$ cat src/rtl/imem_loader.sv
// Instruction-memory loader: packs a length-prefixed, XOR-checksummed byte stream
// big-endian into 32-bit words and writes them while holding the CPU in stall.
module imem_loader #(
    parameter int unsigned ADDR_W = 5
) (
    input  logic              clk,
    input  logic              rst_n,
    input  logic              start,
    input  logic              byte_valid,
    input  logic [7:0]        byte_data,
    output logic              byte_ready,
    output logic              wr_en,
    output logic [ADDR_W-1:0] wr_addr,
    output logic [31:0]       wr_data,
    output logic              cpu_hold,
    output logic              done,
    output logic              err_len,
    output logic              err_chk,
    output logic [ADDR_W:0]   word_count
);

    localparam int unsigned      DEPTH   = 2 ** ADDR_W;
    localparam logic [7:0]       DEPTH_B = 8'(DEPTH);
    localparam logic [ADDR_W:0]  WC_ONE  = (ADDR_W+1)'(1);

    typedef enum logic [2:0] {
        S_IDLE,
        S_LEN,
        S_DATA,
        S_WRITE,
        S_CHK
    } state_e;

    state_e            state_q;
    logic              ready_q;
    logic              wr_en_q;
    logic [ADDR_W-1:0] wr_addr_q;
    logic [31:0]       wr_data_q;
    logic              hold_q;
    logic              done_q;
    logic              err_len_q;
    logic              err_chk_q;
    logic [ADDR_W:0]   wc_q;
    logic [ADDR_W:0]   wc_d;
    logic [ADDR_W:0]   len_q;
    logic [1:0]        idx_q;
    logic [23:0]       shift_q;
    logic [7:0]        xsum_q;
    logic              accept;

    assign accept = byte_valid && ready_q;
    assign wc_d   = wc_q + WC_ONE;

    always_ff @(posedge clk or negedge rst_n) begin
        if (!rst_n) begin
            state_q   <= S_IDLE;
            ready_q   <= 1'b0;
            wr_en_q   <= 1'b0;
            wr_addr_q <= '0;
            wr_data_q <= '0;
            hold_q    <= 1'b0;
            done_q    <= 1'b0;
            err_len_q <= 1'b0;
            err_chk_q <= 1'b0;
            wc_q      <= '0;
            len_q     <= '0;
            idx_q     <= '0;
            shift_q   <= '0;
            xsum_q    <= '0;
        end else begin
            wr_en_q <= 1'b0;
            done_q  <= 1'b0;
            // ready stays low for one cycle after start so a byte presented
            // alongside start is never taken as the length header
            if (start) begin
                state_q   <= S_LEN;
                ready_q   <= 1'b0;
                hold_q    <= 1'b1;
                err_len_q <= 1'b0;
                err_chk_q <= 1'b0;
                wc_q      <= '0;
                len_q     <= '0;
                idx_q     <= '0;
                xsum_q    <= '0;
            end else begin
                case (state_q)
                    S_IDLE: ready_q <= 1'b0;
                    S_LEN: begin
                        ready_q <= 1'b1;
                        if (accept) begin
                            xsum_q <= xsum_q ^ byte_data;
                            if (byte_data == 8'd0 || byte_data > DEPTH_B) begin
                                err_len_q <= 1'b1;
                                ready_q   <= 1'b0;
                                state_q   <= S_IDLE;
                            end else begin
                                len_q   <= byte_data[ADDR_W:0];
                                state_q <= S_DATA;
                            end
                        end
                    end
                    S_DATA: begin
                        ready_q <= 1'b1;
                        if (accept) begin
                            shift_q <= {shift_q[15:0], byte_data};
                            xsum_q  <= xsum_q ^ byte_data;
                            idx_q   <= idx_q + 2'd1;
                            if (idx_q == 2'd3) begin
                                ready_q   <= 1'b0;
                                wr_en_q   <= 1'b1;
                                wr_addr_q <= wc_q[ADDR_W-1:0];
                                wr_data_q <= {shift_q, byte_data};
                                state_q   <= S_WRITE;
                            end
                        end
                    end
                    S_WRITE: begin
                        ready_q <= 1'b1;
                        wc_q    <= wc_d;
                        state_q <= (wc_d == len_q) ? S_CHK : S_DATA;
                    end
                    S_CHK: begin
                        ready_q <= 1'b1;
                        if (accept) begin
                            ready_q <= 1'b0;
                            state_q <= S_IDLE;
                            if (byte_data == xsum_q) begin
                                done_q <= 1'b1;
                                hold_q <= 1'b0;
                            end else begin
                                err_chk_q <= 1'b1;
                            end
                        end
                    end
                    default: begin
                        ready_q <= 1'b0;
                        state_q <= S_IDLE;
                    end
                endcase
            end
        end
    end

    assign byte_ready = ready_q;
    assign wr_en      = wr_en_q;
    assign wr_addr    = wr_addr_q;
    assign wr_data    = wr_data_q;
    assign cpu_hold   = hold_q;
    assign done       = done_q;
    assign err_len    = err_len_q;
    assign err_chk    = err_chk_q;
    assign word_count = wc_q;

endmodule
$ cat config.mk
export PLATFORM = ihp-sg13g2
export DESIGN_NAME = imem_loader
export DESIGN_NICKNAME = d
export VERILOG_FILES = /design/src/rtl/imem_loader.sv
export SDC_FILE = /design/constraint.sdc
export NUM_CORES = 1
export LEC_CHECK = 0
export ABC_AREA = 0
export BUFFER_PORTS_ARGS = -buffer_cell sg13g2_buf_2
export CORE_ASPECT_RATIO = 1.4
export CORE_MARGIN = 30
export CORE_UTILIZATION = 50
export DETAILED_ROUTE_END_ITERATION = 10
export GPL_TIMING_DRIVEN = 0
export PLACE_DENSITY = 0.77
export RECOVER_POWER = 50
export SLEW_MARGIN = 10
export SYNTH_ARGS = -nofsm -noshare
export SYNTH_HDL_FRONTEND = slang
export SYNTH_SLANG_ARGS = --single-unit
export TNS_END_PERCENT = 30
$ cat constraint.sdc
create_clock -name clk -period 1.5 [get_ports clk]
set_clock_uncertainty 0.2 [all_clocks]
set_input_delay 0.15 -clock clk [delete_from_list [all_inputs] [get_ports clk]]
set_output_delay 0.15 -clock clk [all_outputs]
set_load 0.01 [all_outputs]
$ cat ihp-sg13g2_excerpts/config.mk
# Some lines of ihp-sg13g2/config.mk
# The design's config.mk overrides what is set with ?=.
export DONT_USE_CELLS += \
sg13g2_lgcp_1 \
sg13g2_sighold \
sg13g2_slgcp_1 \
sg13g2_dfrbp_2
export CORE_MARGIN ?= 17.5
export PLACE_DENSITY ?= 0.65
export MIN_ROUTING_LAYER    ?= Metal2
export MAX_ROUTING_LAYER    ?= Metal5
$ cat ihp-sg13g2_excerpts/tech.lef
# Some lines of ihp-sg13g2/lef/sg13g2_tech.lef
LAYER Metal2
  TYPE ROUTING ;
  DIRECTION VERTICAL ;
  PITCH 0.48 ;
  WIDTH 0.20 ;
END Metal2
LAYER Metal3
  TYPE ROUTING ;
  DIRECTION HORIZONTAL ;
  PITCH 0.42 ;
  WIDTH 0.20 ;
END Metal3
LAYER Metal4
  TYPE ROUTING ;
  DIRECTION VERTICAL ;
  PITCH 0.48 ;
  WIDTH 0.20 ;
END Metal4
LAYER Metal5
  TYPE ROUTING ;
  DIRECTION HORIZONTAL ;
  PITCH 0.42 ;
  WIDTH 0.20 ;
END Metal5
# Some lines of ihp-sg13g2/lef/sg13g2_stdcell.lef
SITE CoreSite
  CLASS CORE ;
  SIZE 0.48 BY 3.78 ;
END CoreSite
$ cat ihp-sg13g2_excerpts/setRC.tcl
# Some lines of ihp-sg13g2/setRC.tcl
# Resistance in kohm and capacitance in pF, per um of wire. Final timing uses extracted values instead.
set_layer_rc -layer Metal2 -resistance 2.53519E-03 -capacitance 1.69121E-04
set_layer_rc -layer Metal3 -resistance 1.54329E-03 -capacitance 1.82832E-04
set_layer_rc -layer Metal4 -resistance 6.31424E-04 -capacitance 1.66454E-04
set_layer_rc -layer Metal5 -resistance 6.84051E-04 -capacitance 8.57431E-05
set_wire_rc -signal -resistance 2.07259E-03 -capacitance 1.73072E-04
set_wire_rc -clock -resistance 2.48603E-03 -capacitance 1.44812E-04
$ cat ihp-sg13g2_excerpts/cells.lib
/* Excerpt of the cell library that the flow read, with its values unchanged. Cells: for some kinds
   of gate, the type with the most total area after synthesis of run 1. It also covers part of the
   worst setup path after synthesis of run 1. Some of that path's arcs have their delay table, with
   only the index points near the path's slews and loads. Of an arc's conditions, only those that
   set its delay on the path are kept. Everything else is left out. */
/* ihp-sg13g2/lib/sg13g2_stdcell_typ_1p20V_25C.lib */
library (sg13g2_stdcell_typ_1p20V_25C) {
  delay_model : table_lookup;
  capacitive_load_unit (1,pf);
  leakage_power_unit : "1pW";
  time_unit : "1ns";
  voltage_unit : "1V";
  nom_temperature : 25;
  nom_voltage : 1.2;
  operating_conditions (sg13g2_stdcell_typ_1p20V_25C) {
    process : 1;
    temperature : 25;
    voltage : 1.2;
  }
  lu_table_template (TIMING_DELAY_7x7ds1) {
    variable_1 : input_net_transition;
    variable_2 : total_output_net_capacitance;
  }
  cell (sg13g2_buf_2) {
    area : 9.072;
    pin (X) {
      direction : "output";
      function : "A";
      timing () {
        related_pin : "A";
        timing_sense : positive_unate;
        timing_type : combinational;
        cell_rise (TIMING_DELAY_7x7ds1) {
          index_1 ("0.0186, 0.0966, 0.174, 0.3294");
          index_2 ("0.0468, 0.078, 0.1296");
          values ( \
            "0.126202, 0.169967, 0.241918", \
            "0.164723, 0.20844, 0.280341", \
            "0.190429, 0.234213, 0.306203", \
            "0.229717, 0.272788, 0.344359" \
          );
        }
      }
    }
    pin (A) {
      direction : "input";
      capacitance : 0.00261926;
    }
  }
  cell (sg13g2_dfrbpq_1) {
    area : 48.9888;
    cell_leakage_power : 510.516;
    pin (Q) {
      direction : "output";
      function : "IQ";
      timing () {
        related_pin : "CLK";
        timing_sense : non_unate;
        timing_type : rising_edge;
        cell_rise (TIMING_DELAY_7x7ds1) {
          index_1 ("0.0186, 0.0966, 0.174");
          index_2 ("0.001, 0.0234");
          values ( \
            "0.156312, 0.221556", \
            "0.193883, 0.259702", \
            "0.219552, 0.28525" \
          );
        }
      }
    }
    pin (CLK) {
      direction : "input";
      capacitance : 0.00276968;
    }
    pin (D) {
      direction : "input";
      capacitance : 0.00141962;
    }
    pin (RESET_B) {
      direction : "input";
      capacitance : 0.00508666;
    }
    ff (IQ,IQN) {
      clear : "RESET_B'";
      clocked_on : "CLK";
      next_state : "D";
    }
  }
  cell (sg13g2_mux2_1) {
    area : 18.144;
    cell_leakage_power : 246.339;
    pin (X) {
      direction : "output";
      function : "(!S*A0)+(S*A1)";
    }
    pin (A0) {
      direction : "input";
      capacitance : 0.00278055;
    }
    pin (A1) {
      direction : "input";
      capacitance : 0.00288461;
    }
    pin (S) {
      direction : "input";
      capacitance : 0.00505031;
    }
  }
  cell (sg13g2_mux2_2) {
    area : 19.9584;
    pin (X) {
      direction : "output";
      function : "(!S*A0)+(S*A1)";
      timing () {
        related_pin : "S";
        timing_sense : negative_unate;
        timing_type : combinational;
        when : "(A0 * !A1)";
        cell_fall (TIMING_DELAY_7x7ds1) {
          index_1 ("0.0966, 0.174, 0.3294");
          index_2 ("0.001, 0.0468");
          values ( \
            "0.193317, 0.272163", \
            "0.214624, 0.293276", \
            "0.245266, 0.323874" \
          );
        }
      }
    }
    pin (A0) {
      direction : "input";
      capacitance : 0.00277208;
    }
    pin (A1) {
      direction : "input";
      capacitance : 0.00287527;
    }
    pin (S) {
      direction : "input";
      capacitance : 0.00504218;
    }
  }
  cell (sg13g2_nand2_2) {
    area : 10.8864;
    pin (Y) {
      direction : "output";
      function : "!(A*B)";
      timing () {
        related_pin : "B";
        timing_sense : negative_unate;
        timing_type : combinational;
        cell_fall (TIMING_DELAY_7x7ds1) {
          index_1 ("0.0186, 0.0966");
          index_2 ("0.001, 0.0468, 0.078");
          values ( \
            "0.0335398, 0.133185, 0.199677", \
            "0.0573555, 0.170153, 0.237361" \
          );
        }
      }
    }
    pin (A) {
      direction : "input";
      capacitance : 0.00559162;
    }
    pin (B) {
      direction : "input";
      capacitance : 0.00571313;
    }
  }
  cell (sg13g2_nor4_2) {
    area : 21.7728;
    pin (Y) {
      direction : "output";
      function : "!(A+B+C+D)";
      timing () {
        related_pin : "C";
        timing_sense : negative_unate;
        timing_type : combinational;
        cell_rise (TIMING_DELAY_7x7ds1) {
          index_1 ("0.0186, 0.0966");
          index_2 ("0.001, 0.0468");
          values ( \
            "0.0914896, 0.366506", \
            "0.115165, 0.392629" \
          );
        }
      }
    }
    pin (A) {
      direction : "input";
      capacitance : 0.00575888;
    }
    pin (B) {
      direction : "input";
      capacitance : 0.00571716;
    }
    pin (C) {
      direction : "input";
      capacitance : 0.00567206;
    }
    pin (D) {
      direction : "input";
      capacitance : 0.00553397;
    }
  }
  cell (sg13g2_or2_1) {
    area : 9.072;
    pin (X) {
      direction : "output";
      function : "(A+B)";
      timing () {
        related_pin : "B";
        timing_sense : positive_unate;
        timing_type : combinational;
        cell_fall (TIMING_DELAY_7x7ds1) {
          index_1 ("0.0186, 0.0966");
          index_2 ("0.001, 0.0234");
          values ( \
            "0.0860163, 0.150795", \
            "0.117977, 0.183621" \
          );
        }
      }
    }
    pin (A) {
      direction : "input";
      capacitance : 0.00246875;
    }
    pin (B) {
      direction : "input";
      capacitance : 0.00229712;
    }
  }
  cell (sg13g2_xor2_1) {
    area : 14.5152;
    cell_leakage_power : 184.817;
    pin (X) {
      direction : "output";
      function : "(A^B)";
    }
    pin (A) {
      direction : "input";
      capacitance : 0.00574527;
    }
    pin (B) {
      direction : "input";
      capacitance : 0.00513561;
    }
  }
}
======== Use of the excerpt's cells after synthesis of run 1 ========
cells by type
  cell              number  total area (µm²)
  dfrbpq_1          92      4507.0
  mux2_1            65      1179.4
  xor2_1            19      275.8
  mux2_2            2       39.9
  buf_2             3       27.2
  nand2_2           2       21.8
  nor4_2            1       21.8
  or2_1             1       9.1
  other types (24)  123     1226.4
  total             308     7308.3

======== Slew, load and delay along the worst setup path after synthesis of run 1 ========
No wires, ideal clock.
launch
  path kind ............................... register -> register
  launch clock arrival .................... 0.0000 ns
arcs
  cell      pins      edge in and out  input slew (ns)  fanout  load capacitance (pF)  arc delay (ns)  output arrival (ns)
  dfrbpq_1  CLK -> Q  rise -> rise     0.0000           4       0.0216                 0.2071          0.2071
  nand2_2   B -> Y    rise -> fall     0.0961           6       0.0197                 0.1033          0.3104
  or2_1     B -> X    fall -> fall     0.0757           4       0.0170                 0.1560          0.4665
  nor4_2    C -> Y    fall -> rise     0.0688           2       0.0114                 0.1694          0.6358
  buf_2     A -> X    rise -> rise     0.1593           10      0.0473                 0.1862          0.8220
  mux2_2    S -> X    rise -> fall     0.1063           1       0.0014                 0.1967          1.0188
end of the path
  arrival ................................. 1.0188 ns
  required time ........................... 1.1770 ns
  slack ................................... 0.1582 ns

==> results_dict.tcl, run 1 <==
set metrics [dict create \
    critPathMaxFanout 8 \
    drive_gt1_share_pct 14.0 \
    slew_headroom_pct 88.1 \
    io_buffers 60 \
    num_rows 37 \
    totalPowerFinal_uw 5980 \
    die-area_sq_um 32900 \
    startpoint "state_q[1]" \
    path_clk_slew_ns 0.03 \
    cp-end-kind "register" \
    cts_made_buffers 17 \
    worst_slack_ns 0.0278 \
    gr-total-overflow 0 \
    drc 0 \
    hold_end "done" \
    fmax_mhz 679 \
    synth_top_cell_by_area "dfrbpq_1" \
    viasPerCell 6.29 \
    synth_area_per_cell_sq_um 23.7 \
    placed_cell_area_sq_um 8050 \
    synth-seq-cells 92 \
    drt-initial-drc-count 164 \
    totalWireLength_um 14100 \
    r2r-start "state_q[1]" \
    final_cell_area_sq_um 9280 \
    antenna_found_initial 0 \
    syn-cell-area_sq_um 7310 \
    cts_sinks 92 \
    hold_slack_ns 0.0256 \
    report.final.slew_viol_count 0 \
    h-tree-depth 4 \
    synth_ff_type "dfrbpq_1" \
    fp.dieW_um 162 \
    cap_violations 0 \
    coreArea_sq_um 14200 \
    grt_pass1_vias 2800 \
    grt_max_degree 17 \
    r2r_cells 9 \
    cts_tree "built" \
    reg2reg_to "wr_data[21]" \
    min_from "byte_data[1]" \
    grt_pass1_wl_um 20800 \
    timing.reg2reg.setup_slack_ns 0.03 \
    powerDensity_nw_per_um2 644 \
    ys.warnings.count 1 \
    ir_worst_vdd_uv 5100 \
    synth_area_leaders "dfrbpq_1 62%, mux2_1 16%, xor2_1 3.8%" \
    gp_congestion 0.532 \
    clockRootBuffer "buf_8" \
    hp-class "in2reg" \
    cts_buffer_depth 2 \
    hold_viol 0 \
    timing.final.crit_share_pct 98.1 \
    firstDrtPassIters 4 \
    clk_latency_ns 0.30 \
    cp_data_arrival_time_ns 1.45 \
    critPathRequiredTime_ns 1.47 \
    p_leak_uw 0.385 \
    synth_seq_area_share_pct 61.7 \
    n_tap_cell 0 \
    area_growth_pct 26.9 \
    start_util_pct 51.4 \
    failed_checks "fanout limit" \
    setup_viol 0 \
    routedWlPerCell_um 31.8 \
    finalCriticalPeriod_ns 1.47 \
    pre_cts_slack_ns -0.665 \
    hold_depth 5 \
    place_hpwl_um 10300 \
    synthDistinctLibCells 32 \
    detailroute.via_count 2787 \
    die_h_um 203 \
    worst_pin_slew_ns 0.297 \
    ant_nets 0 \
    final_util_pct 65.2 \
    num-nets-final 453 \
    worst_setup_path_start_kind "register" \
    run_status "finished with violations" \
    synth_nets 320 \
    track_usage_pct 5.86 \
    synthDominantCellAreaShare_pct 61.7 \
    num_io_pins 61 \
    drv_fanout 1 \
    antennaDiodeCount 0 \
    criticalPathCategory "reg2reg" \
    syn_inst 308 \
]
## repair_timing
item | CTS | global route
setup buffers | 8 | 13
endpoints found under the hold margin | 35 | 0
resized for setup | 24 | 14
endpoints found under the setup margin | 63 | 41
pin swaps | 4 | 4
hold buffers | 12 | 0
## metal layers
| layer | vias to the layer above | wire length [um] | GRT usage [%] |
|---|---|---|---|
| Metal1 | 1410 | - | - |
| Metal3 | 54 | 5540 | 8.24 |
| Metal5 | - | 0 | 0 |
| Metal2 | 1323 | 8300 | 16.0 |
| Metal4 | 0 | 267 | 0 |
## flip-flops by register name, indices dropped and copies added (netlist names), 2 cells and up
signal	count
idx_q	2
len_q	6
shift_q	24
state_q	3
word_count	6
wr_addr	5
wr_data	32
xsum_q	8
## worst max-delay path by stage
stage | to | slack (ns) | cells after the start
floorplan | wr_data[3] | 0.16 | 5
global placement | wr_data[27] | -0.23 | 1
detailed placement | wr_data[0] | -0.67 | 10
CTS | wr_addr[2] | 0.0008 | 10
global route | wr_data[21] | -0.03 | 9
finish | wr_data[21] | 0.03 | 9
## layout by cell type, fill, tap and decap left out, drive strengths merged
master / count
nor3: 4
xor2: 19
nor2b: 3
and2: 7
or4: 1
dlygate4sd3: 12
nand3b: 4
and4: 2
nor2: 28
nand2: 18
and3: 3
nor4: 5
xnor2: 11
a21oi: 4
or3: 1
a22oi: 3
buf: 131
dfrbpq: 92
mux2: 67
inv: 13
o21ai: 8
a221oi: 3
or2: 1
nand3: 1
nand2b: 2
## stage by stage
stage / std cells / setup TNS [ns]
final: 443 / 0
after global routing: 443 / -0.310
after CTS: 432 / 0
after detailed placement: 395 / -21.13
after global placement: 368 / -17.50
after floorplan: 308 / 0
## power breakdown
group | internal [uW] | switching (uW)
registers | 3380 | 27.9
clock network | 1600 | 728
logic | 104 | 131
total | 5090 | 887
## kinds of logic after synthesis
group / after synthesis / share of synthesized area, %
flip-flops: 92 / 61.7
AND/OR/NAND/NOR: 80 / 10.0
multiplexers: 67 / 16.7
XOR/XNOR: 30 / 5.96
buffers and inverters: 21 / 3.15
AO/OA/AOI/OAI: 18 / 2.53
## layout make-up
type,count,area (sq um)
Inverter,9,50.8
Fill cell,660,4960
Clock inverter,4,21.8
Sequential cell,92,4510
Clock buffer,17,749
Timing Repair Buffer,117,1200
Buffer,9,171
Multi-Input combinational cell,195,2570
## synth_stat cells (2+ instances only)
cell and instances:
a21oi_1 4, a221oi_1 3, a22oi_1 3, and2_1 7, and3_1 2, and4_1 2, buf_1 3, buf_2 3
buf_8 5, dfrbpq_1 92, inv_1 9, mux2_1 65, mux2_2 2, nand2_1 16, nand2_2 2, nand2b_1 2
nand3b_1 4, nor2_1 28, nor2b_1 3, nor3_1 2, nor3_2 2, nor4_1 4, o21ai_1 8, xnor2_1 11
xor2_1 19
## worst max-delay path, cell delays in order, from the launching register on
cell and delay [ns]:
dfrbpq_1 0.18, buf_2 0.08, buf_4 0.11, nand2_2 0.07
nor4_2 0.20, buf_8 0.13, buf_16 0.07, buf_8 0.08
buf_16 0.08, mux2_1 0.15
(Power assumes the default switching activity.)
==> inputs of run 2 (changes only) <==
--- a/config.mk
+++ b/config.mk
@@ -16,2 +16,3 @@
 export RECOVER_POWER = 50
+export SKIP_CTS_REPAIR_TIMING = 1
 export SLEW_MARGIN = 10
--- a/constraint.sdc
+++ b/constraint.sdc
@@ -4,2 +4,2 @@
 set_output_delay 0.15 -clock clk [all_outputs]
-set_load 0.01 [all_outputs]
+set_load 0.1 [all_outputs]
==> run 2 against run 1 <==
The flow still finishes with violations (fanout limit); critical path depth down 1; global-route usage decreased by 0.19 points; power grew 2.3%; non-clock buffer count is 1 higher; die area is the same; combinational power increased by 13%; core utilization is 0.75 points higher; worst hold slack better by 0.0031 ns; largest power group unchanged.
==> results_dict.tcl, run 2 (synthesis gave the netlist of run 1 again) <==
set metrics [dict create \
    ant_nets 0 \
    antennaDiodeCount 0 \
    cp_slowest_stage_delay_ns 0.21 \
    n_tap_cell 0 \
    crit_top_cell "buf_16" \
    cts_made_buffers 17 \
    worst_slack_ns 0.0336 \
    totalWireLength_um 14100 \
    grt_max_degree 17 \
    fill_cells 650 \
    cts_tree "built" \
    coreArea_sq_um 14200 \
    reg2reg_to "wr_data[31]" \
    cp_top_family "buffers and inverters" \
    ir_worst_vdd_uv 6090 \
    failed_checks "fanout limit" \
    clockRootBuffer "buf_8" \
    antenna_found_initial 0 \
    drv_fanout 1 \
    gp_congestion 0.529 \
    num_rows 37 \
    slowest_stage "nor4_2" \
    h-tree-depth 4 \
    cp-end-kind "register" \
    die-area_sq_um 32900 \
    setup_tns_ns 0 \
    report.final.slew_viol_count 0 \
    critPathMaxFanout 8 \
    setup_viol 0 \
    drive_gt1_share_pct 17.4 \
    r2r_cells 8 \
    fmax_mhz 682 \
    stdcell_count 455 \
    hold_viol 0 \
    timing.reg2reg.setup_slack_ns 0.03 \
    grt_pass1_wl_um 20300 \
    firstDrtPassIters 4 \
    path_clk_slew_ns 0.03 \
    cts_buffer_depth 2 \
    fp.dieW_um 162 \
    most-common-layout-cells "90 x dfrbpq_1, 79 x buf_1, 65 x mux2_1" \
    rsz0062_at_grt "yes" \
    slew_headroom_pct 82.3 \
    track_usage_pct 5.68 \
    start_util_pct 51.4 \
    detailroute.via_count 2743 \
    die_h_um 203 \
    cp_data_arrival_time_ns 1.44 \
    num-nets-final 454 \
    multiInputGateArea_sq_um 2590 \
    final_util_pct 65.9 \
    pre_cts_slack_ns -0.637 \
    largest_reg_flops 32 \
    place_hpwl_um 10400 \
    cts_sinks 92 \
    drt-initial-drc-count 157 \
    path_cells "buf_8 -> or2_1 -> nor4_2 -> buf_8 -> buf_16 -> buf_16 -> buf_16 -> mux2_1" \
    critical_path_buf_inv_count 5 \
    powerDensity_nw_per_um2 652 \
    grt_pass1_vias 2814 \
    worst_setup_path_start_kind "register" \
    totalPowerFinal_uw 6110 \
    p_leak_uw 0.379 \
    dp_cells 395 \
    run_status "finished with violations" \
    cap_violations 0 \
    viasPerCell 6.03 \
    num_io_pins 61 \
    timing.final.crit_share_pct 97.8 \
    hp-class "in2async" \
    criticalPathCategory "reg2reg" \
    drc 0 \
    routedWlPerCell_um 30.9 \
    area.sequential_sq_um 4510 \
    layout_commonest_cell "dfrbpq_1" \
    worst_pin_slew_ns 0.443 \
    critPathRequiredTime_ns 1.47 \
    gr-total-overflow 0 \
    io_buffers 60 \
    clk_latency_ns 0.29 \
    r2r-start "state_q[0]" \
    area_growth_pct 28.4 \
    finalCriticalPeriod_ns 1.47 \
]
[run 2: cell types whose count changed in the layout (fill, tap and decap cells not counted), sizes merged]
cell	change
buf	+12
[run 2: routing by layer]
metal	global-route usage (%)	wire (um)	part of all wire, %
Metal3	7.96	5380	38
Metal4	0.230	553	3.9
Metal2	15.3	8120	58
Metal5	0	0	0
[run 2: final cells by class]
class	instances	share of cell area (%)
plain buffers	10	1.91
clock inverters	4	0.232
inverters	9	0.561
flip-flops and latches	92	48.1
repair buffers	117	12.8
multi-input cells	195	27.6
clock buffers	28	8.84
[run 2: worst max-delay path by stage]
stage                        from             to  cells past startpoint
global route           state_q[0]     wr_data[2]                      7
finish                 state_q[0]    wr_data[31]                      8
floorplan           word_count[1]     state_q[1]                      6
global placement            rst_n  word_count[4]                      1
detailed placement     state_q[2]    wr_data[31]                     10
CTS                    state_q[2]    wr_data[31]                     10
[run 2: power breakdown]
part	switching, uW	internal [uW]
Sequential	28.3	3380
Clock	752	1690
Combinational	158	107
[run 2: worst reg2reg max path, stage delays in order (launching register included)]
cell and delay [ns]:
dfrbpq_1 0.20, buf_8 0.09, or2_1 0.13, nor4_2 0.21
buf_8 0.14, buf_16 0.07, buf_16 0.07, buf_16 0.07
mux2_1 0.16
[run 2: per-stage QoR]
step / hold WS [ns] / cell area [sq um]
6_report: 0.0287 / 9380
3_5_place_dp: 0.0756 / 8050
4_1_cts: -0.116 / 8900
3_3_place_gp: 0.0759 / 7850
5_1_grt: 0.0249 / 9380
2_1_floorplan: 0.0470 / 7310
==> inputs of run 3 (changes only) <==
- GPL_TIMING_DRIVEN: 0 -> unset
==> run 3 against run 2 <==
The flow still finishes with violations (fanout limit); routed wire length shrank 11%; sequential share of layout area up 1.9 points; clock power is essentially flat; die area unchanged; cell area down 3.8%; core utilization down 2.5 points; power shrank 0.79%; via count shrank 4.7%; worst hold slack got worse by 0.015 ns; count of clock-buffer cells in the layout unchanged; critical path type unchanged; largest cell class unchanged.
==> results_dict.tcl, run 3 (synthesis gave the netlist of run 1 again) <==
set metrics [dict create \
    run_status "finished with violations" \
    failed_checks "fanout limit" \
    critPathRequiredTime_ns 1.47 \
    grt_pass1_wl_um 19300 \
    cts_made_buffers 17 \
    coreArea_sq_um 14200 \
    worst_setup_path_start_kind "register" \
    report.final.slew_viol_count 0 \
    grt.busiest_layer "Metal2" \
    cp_data_arrival_time_ns 1.39 \
    powerDensity_nw_per_um2 672 \
    drc 0 \
    clockRootBuffer "buf_8" \
    detailroute.via_count 2613 \
    num-nets-final 441 \
    antenna_found_initial 0 \
    worst_pin_slew_ns 0.451 \
    most-common-layout-cells "92 x dfrbpq_1, 89 x buf_1, 65 x mux2_1" \
    num_io_pins 61 \
    grt_max_degree 17 \
    cp-end-kind "register" \
    netSwitchingFraction_pct 15.0 \
    start_util_pct 51.4 \
    clk_latency_ns 0.30 \
    drive_gt1_share_pct 12.2 \
    grt_util_metal3_pct 7.72 \
    place_hpwl_um 9810 \
    cts_sinks 92 \
    n_tap_cell 0 \
    power.share.combinational_pct 4.0 \
    track_usage_pct 5.35 \
    ant_nets 0 \
    die_h_um 203 \
    layout_commonest_cell "dfrbpq_1" \
    drt-initial-drc-count 140 \
    finalCriticalPeriod_ns 1.41 \
    fmax_mhz 707 \
    cts_buffer_depth 2 \
    ir_worst_vdd_uv 5590 \
    p_clk_share_pct 39.8 \
    worst_slack_ns 0.0857 \
    gr-total-overflow 0 \
    die-area_sq_um 32900 \
    gp_congestion 0.527 \
    critPathMaxFanout 8 \
    hp-class "in2reg" \
    final_cell_area_sq_um 9020 \
    totalWireLength_um 12500 \
    num_rows 37 \
    drv_fanout 1 \
    largest_reg_flops 32 \
    area_growth_pct 23.5 \
    hold_viol 0 \
    cts_tree "built" \
    timing.final.crit_share_pct 94.3 \
    viasPerCell 5.91 \
    use_metal2_pct 14.4 \
    pwr-share-seq_pct 56.2 \
    firstDrtPassIters 4 \
    io_buffers 60 \
    hold_depth 3 \
    slew_headroom_pct 82.0 \
    pre_cts_slack_ns 0.0740 \
    fp.dieW_um 162 \
    r2r_cells 5 \
    rsz0062_at_grt "no" \
    power.switching_uw 908 \
    grt_pass1_vias 2737 \
    p_leak_uw 0.391 \
    h-tree-depth 4 \
    placed_cell_area_sq_um 8110 \
    cap_violations 0 \
    setup_viol 0 \
    antennaDiodeCount 0 \
    metal4_usage_pct 0 \
    routedWlPerCell_um 28.4 \
    path_clk_slew_ns 0.03 \
    criticalPathCategory "reg2reg" \
    p_int_uw 5160 \
]
## run 3: path summary, 6_finish.rpt
path,to,start,slack (ns)
min in group asynchronous,wr_data[5],rst_n,0.46
worst max register to register,wr_data[9],state_q[2],0.09
worst max-delay path,wr_data[9],state_q[2],0.09
max in group asynchronous,len_q[1],rst_n,0.15
worst min register to register,err_len,err_len,0.09
worst min-delay path,shift_q[0],byte_data[0],0.01
## run 3: worst max-delay path, stage by stage, from the launching register on
cell,delay [ns]
dfrbpq_1,0.21
inv_1,0.06
nand2_1,0.12
nor4_2,0.25
buf_1,0.25
mux2_1,0.20
## run 3: power groups by stage
stage | registers [uW] | logic (uW) | clock network (uW)
after CTS | 3410 | 231 | 2460
after floorplan | 3460 | 104 | 0
after detailed placement | 3440 | 228 | 0
after global placement | 3440 | 222 | 0
after global routing | 3410 | 261 | 2560
final | 3410 | 240 | 2420
## run 3: per-stage QoR
stage               power [uW]  instances  utilization (%)  setup TNS, ns  hold WS, ns
floorplan                 3570        308                -         -0.352       0.0470
global placement          3660        400             56.9              0       0.0766
detailed placement        3670        401             57.0              0       0.0826
CTS                       6100        433             63.0              0       -0.170
global route              6230        442             63.4              0      0.00195
finish                    6070        442             63.4              0       0.0140
## run 3: area by class of cell
| class | count | area, sq um |
|---|---|---|
| clock inverters | 4 | 21.8 |
| repair buffers | 114 | 1050 |
| inverters | 9 | 49.0 |
| clock buffers | 28 | 829 |
| flip-flops and latches | 92 | 4510 |
| multi-input cells | 195 | 2570 |
| fillers | 680 | 5210 |
## run 3: per-layer routing
layer   vias up  wire length (um)  part of all wire (%)
Metal2     1175              7190                    57
Metal4        0               353                   2.8
Metal3       48              5000                    40
Metal1     1390                 -                     -
Metal5        -                 0                     0
